[config.mk]
export PLATFORM = ihp-sg13g2
export DESIGN_NAME = multi_mode_ff_bank_flat
export DESIGN_NICKNAME = d
export VERILOG_FILES = /design/src/rtl/ff_bank_pkg.sv /design/src/rtl/multi_mode_ff_bank_if.sv /design/src/rtl/ff_bit_next.sv /design/src/rtl/multi_mode_ff_bank.sv /design/src/flat_wrapper.sv
export SDC_FILE = /design/constraint.sdc
export NUM_CORES = 1
export LEC_CHECK = 0
export BUFFER_PORTS_ARGS = -buffer_cell sg13g2_buf_2
export CAP_MARGIN = 25
export CORE_MARGIN = 22
export CORE_UTILIZATION = 55
export DETAILED_ROUTE_END_ITERATION = 10
export GPL_TIMING_DRIVEN = 0
export PLACE_DENSITY = 0.95
export SETUP_SLACK_MARGIN = 0.3
export SLEW_MARGIN = 20
export SYNTH_ARGS = -nofsm -noshare
export SYNTH_HDL_FRONTEND = slang
export SYNTH_SLANG_ARGS = --single-unit
[constraint.sdc]
create_clock -name clk -period 1.45 [get_ports clk]
set_input_delay 0.29 -clock clk [delete_from_list [all_inputs] [get_ports clk]]
set_output_delay 0.29 -clock clk [all_outputs]
set_load 0.01 [all_outputs]
[src/rtl/ff_bank_pkg.sv]
// Shared mode encodings for the multi-mode flip-flop bank.
package ff_bank_pkg;

  typedef enum logic [1:0] {
    MODE_SR = 2'b00,
    MODE_JK = 2'b01,
    MODE_D  = 2'b10,
    MODE_T  = 2'b11
  } ff_mode_e;

endpackage

[src/rtl/multi_mode_ff_bank_if.sv]
// Control/data bundle between a driver and the flip-flop bank.
interface multi_mode_ff_bank_if #(
  parameter int WIDTH = 8,
  parameter int CNT_W = 4
);
  logic             en;
  logic [1:0]       mode;
  logic [WIDTH-1:0] a;
  logic [WIDTH-1:0] b;
  logic             load;
  logic [WIDTH-1:0] load_val;
  logic             err_clr;
  logic [WIDTH-1:0] q;
  logic [WIDTH-1:0] qb;
  logic [WIDTH-1:0] illegal;
  logic [CNT_W-1:0] err_cnt;

  modport master (
    output en, mode, a, b, load, load_val, err_clr,
    input  q, qb, illegal, err_cnt
  );

  modport slave (
    input  en, mode, a, b, load, load_val, err_clr,
    output q, qb, illegal, err_cnt
  );
endinterface

[src/rtl/ff_bit_next.sv]
// Next-state logic for one flip-flop bit in SR/JK/D/T mode, plus S=R=1 detect.
module ff_bit_next
  import ff_bank_pkg::*;
(
  input  logic     q,
  input  logic     a,
  input  logic     b,
  input  ff_mode_e mode,
  output logic     q_next,
  output logic     illegal_det
);

  always_comb begin
    q_next      = q;
    illegal_det = 1'b0;
    case (mode)
      MODE_SR: begin
        case ({a, b})
          2'b10:   q_next = 1'b1;
          2'b01:   q_next = 1'b0;
          2'b11:   illegal_det = 1'b1;
          default: q_next = q;
        endcase
      end
      MODE_JK: begin
        case ({a, b})
          2'b10:   q_next = 1'b1;
          2'b01:   q_next = 1'b0;
          2'b11:   q_next = ~q;
          default: q_next = q;
        endcase
      end
      MODE_D:  q_next = a;
      MODE_T:  q_next = a ? ~q : q;
      default: q_next = q;
    endcase
  end

endmodule

[src/rtl/multi_mode_ff_bank.sv]
// WIDTH-bit flip-flop bank with runtime SR/JK/D/T mode, parallel load,
// sticky illegal-SR flags and a saturating illegal-event counter.
module multi_mode_ff_bank
  import ff_bank_pkg::*;
#(
  parameter int WIDTH    = 8,
  parameter bit NEG_EDGE = 1'b1,
  parameter int CNT_W    = 4
) (
  input  logic clk,
  input  logic reset,
  multi_mode_ff_bank_if.slave bus
);

  localparam logic [CNT_W-1:0] CNT_MAX = '1;

  logic [WIDTH-1:0] q_r;
  logic [WIDTH-1:0] ill_r;
  logic [CNT_W-1:0] cnt_r;

  logic [WIDTH-1:0] bit_nxt;
  logic [WIDTH-1:0] bit_det;
  logic [WIDTH-1:0] det_eff;
  logic [WIDTH-1:0] q_nxt;
  logic [WIDTH-1:0] ill_base;
  logic [WIDTH-1:0] ill_nxt;
  logic [CNT_W-1:0] cnt_base;
  logic [CNT_W-1:0] cnt_nxt;

  for (genvar i = 0; i < WIDTH; i++) begin : g_bit
    ff_bit_next u_bit (
      .q           (q_r[i]),
      .a           (bus.a[i]),
      .b           (bus.b[i]),
      .mode        (ff_mode_e'(bus.mode)),
      .q_next      (bit_nxt[i]),
      .illegal_det (bit_det[i])
    );
  end

  // Detections only count on a plain enabled update; a load masks them.
  always_comb begin
    q_nxt   = q_r;
    det_eff = '0;
    if (bus.load) begin
      q_nxt = bus.load_val;
    end else if (bus.en) begin
      q_nxt   = bit_nxt;
      det_eff = bit_det;
    end
  end

  // Clear happens before this edge's detections are folded in.
  always_comb begin
    ill_base = bus.err_clr ? '0 : ill_r;
    cnt_base = bus.err_clr ? '0 : cnt_r;
    ill_nxt  = ill_base | det_eff;
    cnt_nxt  = cnt_base;
    if ((|det_eff) && (cnt_base != CNT_MAX)) begin
      cnt_nxt = cnt_base + CNT_W'(1);
    end
  end

  if (NEG_EDGE) begin : g_neg
    always_ff @(negedge clk or posedge reset) begin
      if (reset) begin
        q_r   <= '0;
        ill_r <= '0;
        cnt_r <= '0;
      end else begin
        q_r   <= q_nxt;
        ill_r <= ill_nxt;
        cnt_r <= cnt_nxt;
      end
    end
  end else begin : g_pos
    always_ff @(posedge clk or posedge reset) begin
      if (reset) begin
        q_r   <= '0;
        ill_r <= '0;
        cnt_r <= '0;
      end else begin
        q_r   <= q_nxt;
        ill_r <= ill_nxt;
        cnt_r <= cnt_nxt;
      end
    end
  end

  assign bus.q       = q_r;
  assign bus.qb      = ~q_r;
  assign bus.illegal = ill_r;
  assign bus.err_cnt = cnt_r;

endmodule

[src/flat_wrapper.sv]
// flat-port wrapper written by rule: the top's interface ports become plain ports
module multi_mode_ff_bank_flat import ff_bank_pkg::*;
#(
  parameter int WIDTH    = 8,
  parameter bit NEG_EDGE = 1'b1,
  parameter int CNT_W    = 4
)
  (clk, reset, bus_en, bus_mode, bus_a, bus_b, bus_load, bus_load_val, bus_err_clr, bus_q, bus_qb, bus_illegal, bus_err_cnt);
  multi_mode_ff_bank_if #(.WIDTH(WIDTH), .CNT_W(CNT_W)) bus_i ();
  input  logic clk;
  input  logic reset;
  input wire logic [$bits(bus_i.en)-1:0] bus_en;
  input wire logic [$bits(bus_i.mode)-1:0] bus_mode;
  input wire logic [$bits(bus_i.a)-1:0] bus_a;
  input wire logic [$bits(bus_i.b)-1:0] bus_b;
  input wire logic [$bits(bus_i.load)-1:0] bus_load;
  input wire logic [$bits(bus_i.load_val)-1:0] bus_load_val;
  input wire logic [$bits(bus_i.err_clr)-1:0] bus_err_clr;
  output wire logic [$bits(bus_i.q)-1:0] bus_q;
  output wire logic [$bits(bus_i.qb)-1:0] bus_qb;
  output wire logic [$bits(bus_i.illegal)-1:0] bus_illegal;
  output wire logic [$bits(bus_i.err_cnt)-1:0] bus_err_cnt;
  assign bus_i.en = bus_en;
  assign bus_i.mode = bus_mode;
  assign bus_i.a = bus_a;
  assign bus_i.b = bus_b;
  assign bus_i.load = bus_load;
  assign bus_i.load_val = bus_load_val;
  assign bus_i.err_clr = bus_err_clr;
  assign bus_q = bus_i.q;
  assign bus_qb = bus_i.qb;
  assign bus_illegal = bus_i.illegal;
  assign bus_err_cnt = bus_i.err_cnt;
  multi_mode_ff_bank #(.WIDTH(WIDTH), .NEG_EDGE(NEG_EDGE), .CNT_W(CNT_W)) u_core (.clk(clk), .reset(reset), .bus(bus_i));
endmodule
==> key figures, run 1 <==
Status
  – Status: aborted with a tool error
  – Halt Stage: 4_1_cts
  – Error msg: [ERROR DPL-0038] Utilization greater than 100%, impossible to legalize

Clocking
  – CTS sink cnt: 20
  – PostCTS Resize Cnt: between 90 and 100
  – Post-CTS Setup Inserts: 45
  – Cts hold-fix bufs: 0
  – Total CTS buffers: 5
  – Maximum level of the CTS H-tree: 2
  – Clock Path Buffers: 2
  – CTS root buf: buf_2

Yosys
  – Top-count cell post-synth: o21ai_1
  – Top cells by count, synth: o21ai_1, nand2_1, dfrbpq_1
  – Cell Area, Synth: between 2000 and 3000 sq um
  – FF+latch count, synth: 20
  – Library cells used by synthesis: 24
  – Syn. warnings: 1
  – Net count after synthesis: 223
  – Cell taking the most area after synthesis: dfrbpq_1
  – Sequential share of the synthesized area: 0.388
  – Mapped Cells: 192
  – Ys flop type: dfrbpq_1
  – Mean Syn Cell Area: 13.1 sq um
  – Top cells by area, synth: dfrbpq_1, o21ai_1, nand2_1
  – Yosys top cell area share: 0.388

Die
  – Die width: 112 um
  – I/O Pins: 59
  – Die Y: 112 um
  – Starting density of the core: 0.584
  – Row count: 17

Place
  – Port Buf Inserts: 55
  – Placed insts: about 260
  – Hpwl dp: between 5000 and 6000 um
  – Worst Setup Slack post-DPL: -622 ps
  – Routability cong.: 0.558
[cells by family after synthesis]
group	count (synthesis)	synth area share
AO/OA/AOI/OAI	63	0.254
buffers and inverters	35	0.0999
flip-flops	20	0.388
multiplexers	1	0.00719
AND/OR/NAND/NOR	73	0.250
[through the flow]
stage,TNS (ps),hold slack (ps),area (sq um)
floorplan,-2830,286,2710
global placement,-4660,282,3210
detailed placement,-15120,285,3290
==> inputs of run 2 (changes only) <==
--- a/config.mk
+++ b/config.mk
@@ -7,12 +7,11 @@
 export LEC_CHECK = 0
 export BUFFER_PORTS_ARGS = -buffer_cell sg13g2_buf_2
 export CAP_MARGIN = 25
-export CORE_MARGIN = 22
-export CORE_UTILIZATION = 55
+export CORE_AREA = 22 22 113 116
 export DETAILED_ROUTE_END_ITERATION = 10
+export DIE_AREA = 0 0 135 138
 export GPL_TIMING_DRIVEN = 0
-export PLACE_DENSITY = 0.95
-export SETUP_SLACK_MARGIN = 0.3
+export PLACE_DENSITY_LB_ADDON = 0.15
 export SLEW_MARGIN = 20
 export SYNTH_ARGS = -nofsm -noshare
 export SYNTH_HDL_FRONTEND = slang
==> run 2 against run 1 <==
The flow now finishes, with violations (setup timing). Synthesized area did not move. Synthesized cell count did not move.
==> key figures, run 2 <==
Setup path
  – CP endpoint kind: flip-flop
  – Critical path type: in2reg
  – Reg2reg path depth: 6
  – Worst endpoint data arrival time: 1010 ps
  – Startpoint type of the worst setup path: input pin
  – Worst Path Required: 810 ps
  – CP Max Fanout: 4

Timing
  – Slew @ Worst Pin: 225 ps
  – Rel. slew slack: 0.910
  – Max-fanout violation count: 0
  – TNS Setup: -3680 ps
  – Worst Skew: 4.58 ps
  – Hold Vio Cnt, Final: 0
  – Final WS setup: -204 ps
  – RSZ-0062 raised after global routing: true
  – Pins Over Slew Limit: 0
  – # setup viols final: 48

GRT
  – Gr ovfl total: 0
  – First-pass GRT wire length: 12,100 um
  – Global-route usage over all layers: 0.0588
  – Initial antenna violation count: 0
  – Largest net degree at the start of global routing: 9
  – Vias in the first global route: 1,771

Cells and area
  – Most frequent cells in the layout: buf_1, o21ai_1, buf_2
  – Share of cells above drive strength 1: 0.372
  – Most common cell after layout, fill and taps aside: buf_1
  – Design area: 5030 sq um
  – Layout area overhead: 99.1%
  – Non-filler instance count after layout: approximately 340
  – Fin util: 0.611
  – # nets final: about 380
  – Ant diodes: 0

Drt
  – Drt total wl: 8720 um
  – Post-route DRC: 0
  – Drt wl/cell: 25.3 um
  – Final ANT Viol Nets: 0
  – Via count: 1,825
  – Avg Vias per Cell: roughly 5.3
  – DRT iter0 DRCs: about 130
  – Initial DRT Pass Iterations: 4

Flow run
  – Count of maximum capacitance violations: 0

Die
  – Starting density of the core: 0.307 (was 0.584)
  – I/O Pins: 59 (unchanged)
  – Row count: 24 (was 17)
  – Die width: 135 um (was 112 um)
  – Core footprint: just over 8000 sq um
  – Die Y: 138 um (was 112 um)
  – TAP cells: 0
  – Die area: 18,600 sq um

Power and ir drop
  – Leak: 259 nW
  – Max VDD drop: 6380 uV
  – Power per cell area: 331 nW/um^2

Clocking
  – Maximum level of the CTS H-tree: 2 (unchanged)
  – TritonCTS clock tree: built
  – CTS sink cnt: 20 (unchanged)
  – Cts hold-fix bufs: 0 (unchanged)
  – Total CTS buffers: 5 (unchanged)
  – Worst skew pair latency: roughly 200 ps
  – Clock slew at reported path FFs: 30 ps
  – Clock Path Buffers: 2 (unchanged)
  – CTS root buf: buf_4 (was buf_2)

Place
  – Routability cong.: 0.527 (was 0.558)
  – Port Buf Inserts: 55 (unchanged)
  – Worst Setup Slack post-DPL: -660 ps (was -622 ps)
  – Placed insts: 259 (unchanged)
  – Placed cell area: 3200 sq um (was 3290 sq um)
  – Hpwl dp: 5600 um (was 5260 um)

Yosys
  – Library cells used by synthesis: 24 (unchanged)
  – Top cells by area, synth: dfrbpq_1, o21ai_1, nand2_1 (unchanged)
  – Ys flop type: dfrbpq_1 (unchanged)
  – Syn. warnings: 1 (unchanged)
  – Cell taking the most area after synthesis: dfrbpq_1 (unchanged)
  – Top cells by count, synth: o21ai_1, nand2_1, dfrbpq_1 (unchanged)
  – Top-count cell post-synth: o21ai_1 (unchanged)
  – Sequential share of the synthesized area: 0.388 (unchanged)
  – Yosys top cell area share: 0.388 (unchanged)
  – Mapped Cells: 192 (unchanged)
  – FF+latch count, synth: 20 (unchanged)
  – Mean Syn Cell Area: 13.1 sq um (unchanged)
  – Cell Area, Synth: 2520 sq um (unchanged)
  – Net count after synthesis: 223 (unchanged)

Hold path
  – Worst Hold Class: reg2reg
  – Hold Path Depth: 3

Status
  – Failing checks: setup timing
  – Status: finished with violations (was aborted with a tool error)
run 2: area by class of cell:
type	count	area, sq um
buffer	17	368
fill	428	3200
multi-input combinational	137	1360
clock inverter	20	109
sequential	20	1010
timing repair buffer	129	2000
inverter	16	114
clock buffer	5	72.6
run 2: per-stage QoR:
step	hold slack, ps	power, mW
3_5_place_dp	281	1.11
4_1_cts	324	1.56
2_1_floorplan	292	1.00
3_3_place_gp	279	1.10
5_1_grt	358	1.73
6_report	343	1.66
run 2: kinds of logic after synthesis:
group | after synthesis | share of synthesized area
AOI/OAI and AO/OA | 63 | 0.254
buffers and inverters | 35 | 0.0999
muxes | 1 | 0.00719
DFF | 20 | 0.388
and+or+nand+nor | 73 | 0.250
run 2: power breakdown:
group	switching, mW	internal, mW
registers	0.0164	0.786
logic	0.176	0.286
clock network	0.227	0.171
run 2: final timing paths:
path / from / endpoint / slack, ps
min reg2reg: u_core.bus.illegal[4] / u_core.bus.illegal[4] / 340
max: bus_mode[0] / u_core.bus.q[6] / -200
min: u_core.bus.illegal[4] / u_core.bus.illegal[4] / 340
min in group asynchronous: reset / u_core.bus.q[4] / 1200
max reg2reg: u_core.bus.q[4] / u_core.bus.q[4] / 540
max in group asynchronous: reset / u_core.bus.illegal[4] / 30
run 2: worst max-delay path: stages:
cell and delay [ps]:
buf_16 60, or2_1 140, buf_8 90, buf_8 70, o21ai_1 130, o21ai_1 110, a21o_1 120
run 2: layer usage:
| metal | global-route usage | vias to the layer above | routed length, um |
|---|---|---|---|
| Metal4 | 0 | 0 | 239 |
| Metal1 | - | 963 | - |
| Metal2 | 0.157 | 809 | 4970 |
| Metal3 | 0.0860 | 53 | 3510 |
| Metal5 | 0 | - | 0 |
run 2: timing repair:
item,4_1_cts,5_1_grt
setup endpoints to repair,53,48
endpoints found under the hold margin,0,0
pin swaps,32,25
setup buffers,45,17
gates cloned,0,0
resized for setup,90,37
(Power assumes the default switching activity.)
==> inputs of run 3 (changes only) <==
--- a/config.mk
+++ b/config.mk
@@ -11,7 +11,7 @@
 export DETAILED_ROUTE_END_ITERATION = 10
 export DIE_AREA = 0 0 135 138
 export GPL_TIMING_DRIVEN = 0
-export PLACE_DENSITY_LB_ADDON = 0.15
+export PLACE_DENSITY = 0.58
 export SLEW_MARGIN = 20
 export SYNTH_ARGS = -nofsm -noshare
 export SYNTH_HDL_FRONTEND = slang
==> run 3 against run 2 <==
The flow still finishes with violations (setup timing). Largest cell class unchanged. Critical path depth down 1. Non-clock buffer count shrank 2. Largest power group unchanged. Clock-buffer cell count is the same. Power shrank 0.99%. Combinational power about the same. First-iteration DRC count is 19% higher. Routed wire length grew 1.7%. Via count rose by 2.2%. Sequential share of layout area is 0.23 points higher.
==> key figures, run 3 (synthesis results as in run 2) <==
Status
  – Status: finished with violations (unchanged)
  – Failing checks: setup timing (unchanged)

Power and ir drop
  – Leak: 263 nW (was 259 nW)
  – Max VDD drop: 1930 uV (was 6380 uV)
  – Power per cell area: 332 nW/um^2 (was 331 nW/um^2)

Setup path
  – Worst Path Required: 800 ps (was 810 ps)
  – Setup crit end: u_core.bus.err_cnt[0] (was u_core.bus.q[6])
  – Crit. Startpoint: bus_a[6] (was bus_mode[0])
  – Reg2reg start: u_core.bus.q[4] (unchanged)
  – Worst endpoint data arrival time: 950 ps (was 1010 ps)
  – Critical path type: in2reg (unchanged)
  – CP endpoint kind: flip-flop (unchanged)
  – Reg2Reg Setup Slack: 560 ps (was 540 ps)
  – Worst reg2reg endpoint: u_core.bus.q[4] (unchanged)
  – Reg2reg path depth: 5 (was 6)
  – Startpoint type of the worst setup path: input pin (unchanged)
  – CP Max Fanout: 4 (unchanged)

Die
  – Starting density of the core: 0.307 (unchanged)
  – Die Y: 138 um (unchanged)
  – I/O Pins: 59 (unchanged)
  – Core footprint: 8230 sq um (unchanged)
  – Die width: 135 um (unchanged)
  – Die area: 18,600 sq um (unchanged)
  – TAP cells: 0 (unchanged)
  – Row count: 24 (unchanged)

Timing
  – Max-fanout violation count: 0 (unchanged)
  – Slew @ Worst Pin: 221 ps (was 225 ps)
  – Pins Over Slew Limit: 0 (unchanged)
  – Rel. slew slack: 0.912 (was 0.910)
  – Hold Vio Cnt, Final: 0 (unchanged)
  – RSZ-0062 raised after global routing: true (unchanged)
  – Final WS setup: -145 ps (was -204 ps)
  – # setup viols final: 47 (was 48)
  – Worst Skew: 3.27 ps (was 4.58 ps)

Hold path
  – Worst Hold Class: reg2reg (unchanged)
  – Hold Path Depth: 2 (was 3)

Place
  – Hpwl dp: 5680 um (was 5600 um)
  – Worst Setup Slack post-DPL: -669 ps (was -660 ps)
  – Routability cong.: 0.518 (was 0.527)
  – Port Buf Inserts: 55 (unchanged)
  – Placed cell area: 3200 sq um (unchanged)

GRT
  – Largest net degree at the start of global routing: 9 (unchanged)
  – Gr ovfl total: 0 (unchanged)
  – Global-route usage over all layers: 0.0586 (was 0.0588)
  – Initial antenna violation count: 0 (unchanged)
  – First-pass GRT wire length: 11,900 um (was 12,100 um)
  – Vias in the first global route: 1,737 (was 1,771)

Cells and area
  – Share of cells above drive strength 1: 0.395 (was 0.372)
  – # nets final: 375 (was 377)
  – Design area: 4950 sq um (was 5030 sq um)
  – Most common cell after layout, fill and taps aside: buf_1 (unchanged)
  – Ant diodes: 0 (unchanged)
  – Most frequent cells in the layout: buf_1, buf_2, o21ai_1 (was buf_1, o21ai_1, buf_2)
  – FILL cells: 425 (was 428)
  – Layout area overhead: 96.2% (was 99.1%)

Clocking
  – Maximum level of the CTS H-tree: 2 (unchanged)
  – CTS root buf: buf_4 (unchanged)
  – Total CTS buffers: 5 (unchanged)
  – Clock Path Buffers: 2 (unchanged)
  – Cts hold-fix bufs: 0 (unchanged)
  – Clock slew at reported path FFs: 30 ps (about the same)
  – CTS sink cnt: 20 (unchanged)
  – Worst skew pair latency: 190 ps (was 200 ps)
  – TritonCTS clock tree: built (unchanged)

Drt
  – Final ANT Viol Nets: 0 (unchanged)
  – Drt total wl: 8870 um (was 8720 um)
  – Post-route DRC: 0 (unchanged)
  – Initial DRT Pass Iterations: 4 (unchanged)
  – DRT iter0 DRCs: 160 (was 134)
  – Drt wl/cell: 25.9 um (was 25.3 um)
  – Avg Vias per Cell: 5.45 (was 5.31)
  – Via count: 1,865 (was 1,825)

Flow run
  – Count of maximum capacitance violations: 0 (unchanged)
run 3: cell count changes in the layout (fill, tap and decap cells not counted), moves of 3 or more:
cell | previous run | this run
nor2_2 | 1 | 4
buf_2 | 35 | 42
buf_8 | 25 | 21
buf_1 | 64 | 58
nor2_1 | 12 | 9
run 3: worst max-delay path, cell delays in order:
cell and delay [ps]:
buf_8 60, nand2_2 40, nand4_1 120, buf_2 120
o21ai_1 140, mux2_1 180
run 3: area by class of cell:
cell class                 instances  area [sq um]  share of cell area
timing repair buffer             128          1930               0.391
multi-input combinational        137          1380               0.278
sequential                        20          1000               0.202
buffer                            16           345              0.0696
inverter                          16           112              0.0227
clock inverter                    20           109              0.0220
clock buffer                       5          72.6              0.0147
run 3: layer usage:
metal	track usage	up-vias	share of wire	wire (um)
Metal1	-	967	-	-
Metal2	0.151	848	0.56	4930
Metal3	0.0902	50	0.41	3680
Metal4	0	0	0.030	262
Metal5	0	-	0	0
run 3: where the power goes:
group / internal (mW) / switching [mW]
sequential: 0.786 / 0.0154
combinational: 0.284 / 0.178
clock: 0.170 / 0.213
total: 1.24 / 0.406
run 3: metrics by stage:
| stage | instances | TNS, ps | power, mW | util | hold WS [ps] |
|---|---|---|---|---|---|
| detailed placement | 259 | -13100 | 1.11 | 0.389 | 280 |
| floorplan | 192 | -2830 | 1.00 | - | 292 |
| finish | 342 | -2880 | 1.65 | 0.602 | 290 |
| global placement | 247 | -6420 | 1.10 | 0.378 | 277 |
| global route | 342 | -4180 | 1.71 | 0.602 | 293 |
| CTS | 323 | -3080 | 1.56 | 0.534 | 290 |
run 3: how the worst min path moves through the flow:
stage                                startpoint               endpoint  slack [ps]
after floorplan           u_core.bus.illegal[3]  u_core.bus.illegal[3]         290
after global placement    u_core.bus.illegal[2]  u_core.bus.illegal[2]         280
after detailed placement  u_core.bus.illegal[3]  u_core.bus.illegal[3]         280
after CTS                 u_core.bus.illegal[2]  u_core.bus.illegal[2]         290
after global routing      u_core.bus.illegal[2]  u_core.bus.illegal[2]         290
final                     u_core.bus.illegal[2]  u_core.bus.illegal[2]         290
run 3: what timing repair did:
action,in CTS,in global routing
pin swaps,33,42
endpoints found under the hold margin,0,0
cloned,0,0
endpoints found under the setup margin,53,48
setup buffers,43,22
resized for setup,90,39
==> inputs of run 4 (changes only) <==
--- a/config.mk
+++ b/config.mk
@@ -7,11 +7,13 @@
 export LEC_CHECK = 0
 export BUFFER_PORTS_ARGS = -buffer_cell sg13g2_buf_2
 export CAP_MARGIN = 25
+export CELL_PAD_IN_SITES_DETAIL_PLACEMENT = 1
+export CELL_PAD_IN_SITES_GLOBAL_PLACEMENT = 1
 export CORE_AREA = 22 22 113 116
 export DETAILED_ROUTE_END_ITERATION = 10
 export DIE_AREA = 0 0 135 138
 export GPL_TIMING_DRIVEN = 0
-export PLACE_DENSITY = 0.58
+export PLACE_DENSITY = 0.74
 export SLEW_MARGIN = 20
 export SYNTH_ARGS = -nofsm -noshare
 export SYNTH_HDL_FRONTEND = slang
==> run 4 against run 3 <==
The run still ends with setup timing unresolved. Global-route usage increased by 0.59 points. Clock skew increased by 6.4 ps. Non-clock buffer count increased by 15. Clock power increased by 7.6%. Flip-flop and latch count unchanged. Die area unchanged. Sequential share of layout area decreased by 0.60 points. Combinational power increased by 7.2%. Setup slack got worse by 57 ps. Register-to-register slack got worse by 560 ps. Worst hold slack improved by 64 ps. Critical path type unchanged. Largest power group unchanged.
==> key figures, run 4 (synthesis results as in run 2) <==
Status
  – Status: finished with violations (unchanged)
  – Failing checks: setup timing (unchanged)

Die
  – TAP cells: 0 (unchanged)
  – Core footprint: 8230 sq um (unchanged)
  – Die area: 18,600 sq um (unchanged)
  – I/O Pins: 59 (unchanged)
  – Die Y: 138 um (unchanged)
  – Starting density of the core: 0.307 (unchanged)
  – Row count: 24 (unchanged)
  – Die width: 135 um (unchanged)

Cells and area
  – FILL cells: 555 (was 425)
  – Share of cells above drive strength 1: 0.370 (was 0.395)
  – Most common cell after layout, fill and taps aside: buf_1 (unchanged)
  – Most frequent cells in the layout: buf_1, o21ai_1, buf_2 (was buf_1, buf_2, o21ai_1)
  – # nets final: 390 (was 375)
  – Layout area overhead: 103% (was 96.2%)
  – Ant diodes: 0 (unchanged)
  – Sequential cell area: 1000 sq um (about the same)
  – Design area: 5110 sq um (was 4950 sq um)
  – Multi-input gate area: 1380 sq um (unchanged)

Clocking
  – TritonCTS clock tree: built (unchanged)
  – Cts hold-fix bufs: 0 (unchanged)
  – Worst skew pair latency: 200 ps (was 190 ps)
  – Clock Path Buffers: 2 (unchanged)
  – CTS root buf: buf_4 (unchanged)
  – Clock slew at reported path FFs: 30 ps (about the same)
  – Total CTS buffers: 5 (unchanged)
  – CTS sink cnt: 20 (unchanged)
  – Maximum level of the CTS H-tree: 2 (unchanged)

Setup path
  – Worst Path Required: 780 ps (was 800 ps)
  – Critical path type: in2reg (unchanged)
  – Worst endpoint data arrival time: 980 ps (was 950 ps)
  – Startpoint type of the worst setup path: input pin (unchanged)
  – Worst Path Buf+Inv: 2 (unchanged)
  – CP Max Fanout: 4 (unchanged)
  – Worst path max stage delay: 180 ps (about the same)
  – Slowest-stage cell, CP: a221oi_1 (was mux2_1)
  – CP endpoint kind: flip-flop (unchanged)
  – Worst path top cell family by delay: compound AO/OA/AOI/OAI gates (was buffers and inverters)
  – Worst-path cell chain: buf_16, or2_1, buf_8, nor3_2, o21ai_1, a221oi_1 (was buf_8, nand2_2, nand4_1, buf_2, o21ai_1, mux2_1)

Timing
  – TNS Setup: -3880 ps (was -2880 ps)
  – RSZ-0062 raised after global routing: true (unchanged)
  – Worst Skew: 9.71 ps (was 3.27 ps)
  – Fin Hold WS: 353 ps (was 290 ps)
  – Pins Over Slew Limit: 0 (unchanged)
  – Max-fanout violation count: 0 (unchanged)
  – # setup viols final: 48 (was 47)
  – Slew @ Worst Pin: 188 ps (was 221 ps)
  – Hold Vio Cnt, Final: 0 (unchanged)
  – Rel. slew slack: 0.925 (was 0.912)
  – Final WS setup: -202 ps (was -145 ps)

Drt
  – DRT iter0 DRCs: 137 (was 160)
  – Final ANT Viol Nets: 0 (unchanged)
  – Initial DRT Pass Iterations: 4 (unchanged)
  – Avg Vias per Cell: 5.74 (was 5.45)
  – Drt wl/cell: 29.8 um (was 25.9 um)
  – WL Metal4: 323 um (was 262 um)
  – Routed length on Metal2: 5920 um (was 4930 um)
  – Post-route DRC: 0 (unchanged)
  – WL Metal3: 4380 um (was 3680 um)
  – Via count: 2,050 (was 1,865)
  – Drt total wl: 10,600 um (was 8870 um)

Place
  – Hpwl dp: 5800 um (was 5680 um)
  – Routability cong.: 0.512 (was 0.518)
  – Worst Setup Slack post-DPL: -646 ps (was -669 ps)
  – Placed cell area: 3200 sq um (unchanged)
  – Port Buf Inserts: 55 (unchanged)

GRT
  – First-pass GRT wire length: 13,200 um (was 11,900 um)
  – Largest net degree at the start of global routing: 9 (unchanged)
  – Vias in the first global route: 1,951 (was 1,737)
  – Initial antenna violation count: 0 (unchanged)
  – Global-route usage over all layers: 0.0645 (was 0.0586)
  – Gr ovfl total: 0 (unchanged)

Flow run
  – Count of maximum capacitance violations: 0 (unchanged)

Power and ir drop
  – Power per cell area: 334 nW/um^2 (was 332 nW/um^2)
  – Total power: 1.71 mW (was 1.65 mW)
  – Leak: 214 nW (was 263 nW)
  – Max VDD drop: 2430 uV (was 1930 uV)

Hold path
  – Worst Hold Class: reg2reg (unchanged)
==> run 4: path summary, 6_finish.rpt <==
| check | from | end | slack, ps | cells past startpoint |
|---|---|---|---|---|
| setup / recovery | bus_mode[1] | u_core.bus.err_cnt[1] | -200 | 6 |
| hold / removal | u_core.bus.illegal[3] | u_core.bus.illegal[3] | 350 | 3 |
| setup reg to reg | u_core.bus.q[3] | u_core.bus.q[3] | 0 | 15 |
| hold reg to reg | u_core.bus.illegal[3] | u_core.bus.illegal[3] | 350 | 3 |
| max in group asynchronous | reset | u_core.bus.illegal[1] | 70 | 3 |
| min in group asynchronous | reset | u_core.bus.q[1] | 1110 | 2 |
==> run 4: repair_timing <==
| item | 4_1_cts | 5_1_grt |
|---|---|---|
| resized for setup | 96 | 33 |
| setup buffers | 48 | 32 |
| pin swaps | 37 | 35 |
| endpoints found under the setup margin | 62 | 48 |
==> run 4: area by class of cell <==
cell class                      count  area share
Inverter                           16      0.0202
Clock buffer                        5      0.0142
Sequential cell                    20       0.196
Clock inverter                     20      0.0213
Timing Repair Buffer              143       0.411
Multi-Input combinational cell    137       0.269
Buffer                             16      0.0674
==> run 4: where the power goes <==
group,switching [mW],internal (mW),total (mW)
clock,0.241,0.171,0.412
sequential,0.0162,0.785,0.801
combinational,0.196,0.298,0.494
==> run 4: worst reg2reg max path: stages (launching register included) <==
cell and delay, ps:
dfrbpq_2 200, buf_1 70, buf_1 70, buf_1 70, buf_1 60, buf_1 60, buf_1 70, buf_1 60
buf_1 60, buf_1 70, buf_1 70, buf_1 120, nand2_1 80, a21o_1 120, a22oi_1 90, o21ai_1 80
==> run 4: through the flow <==
step / util / std cells
after floorplan: - / 192
after global placement: 0.378 / 247
after detailed placement: 0.389 / 259
after CTS: 0.552 / 329
after global routing: 0.621 / 357
final: 0.621 / 357
==> run 4: metal layers <==
layer / global-route usage / vias to the layer above / share of wire
Metal5: 0 / - / 0
Metal4: 0.00173 / 0 / 0.030
Metal2: 0.163 / 993 / 0.56
Metal3: 0.100 / 63 / 0.41
Metal1: - / 994 / -
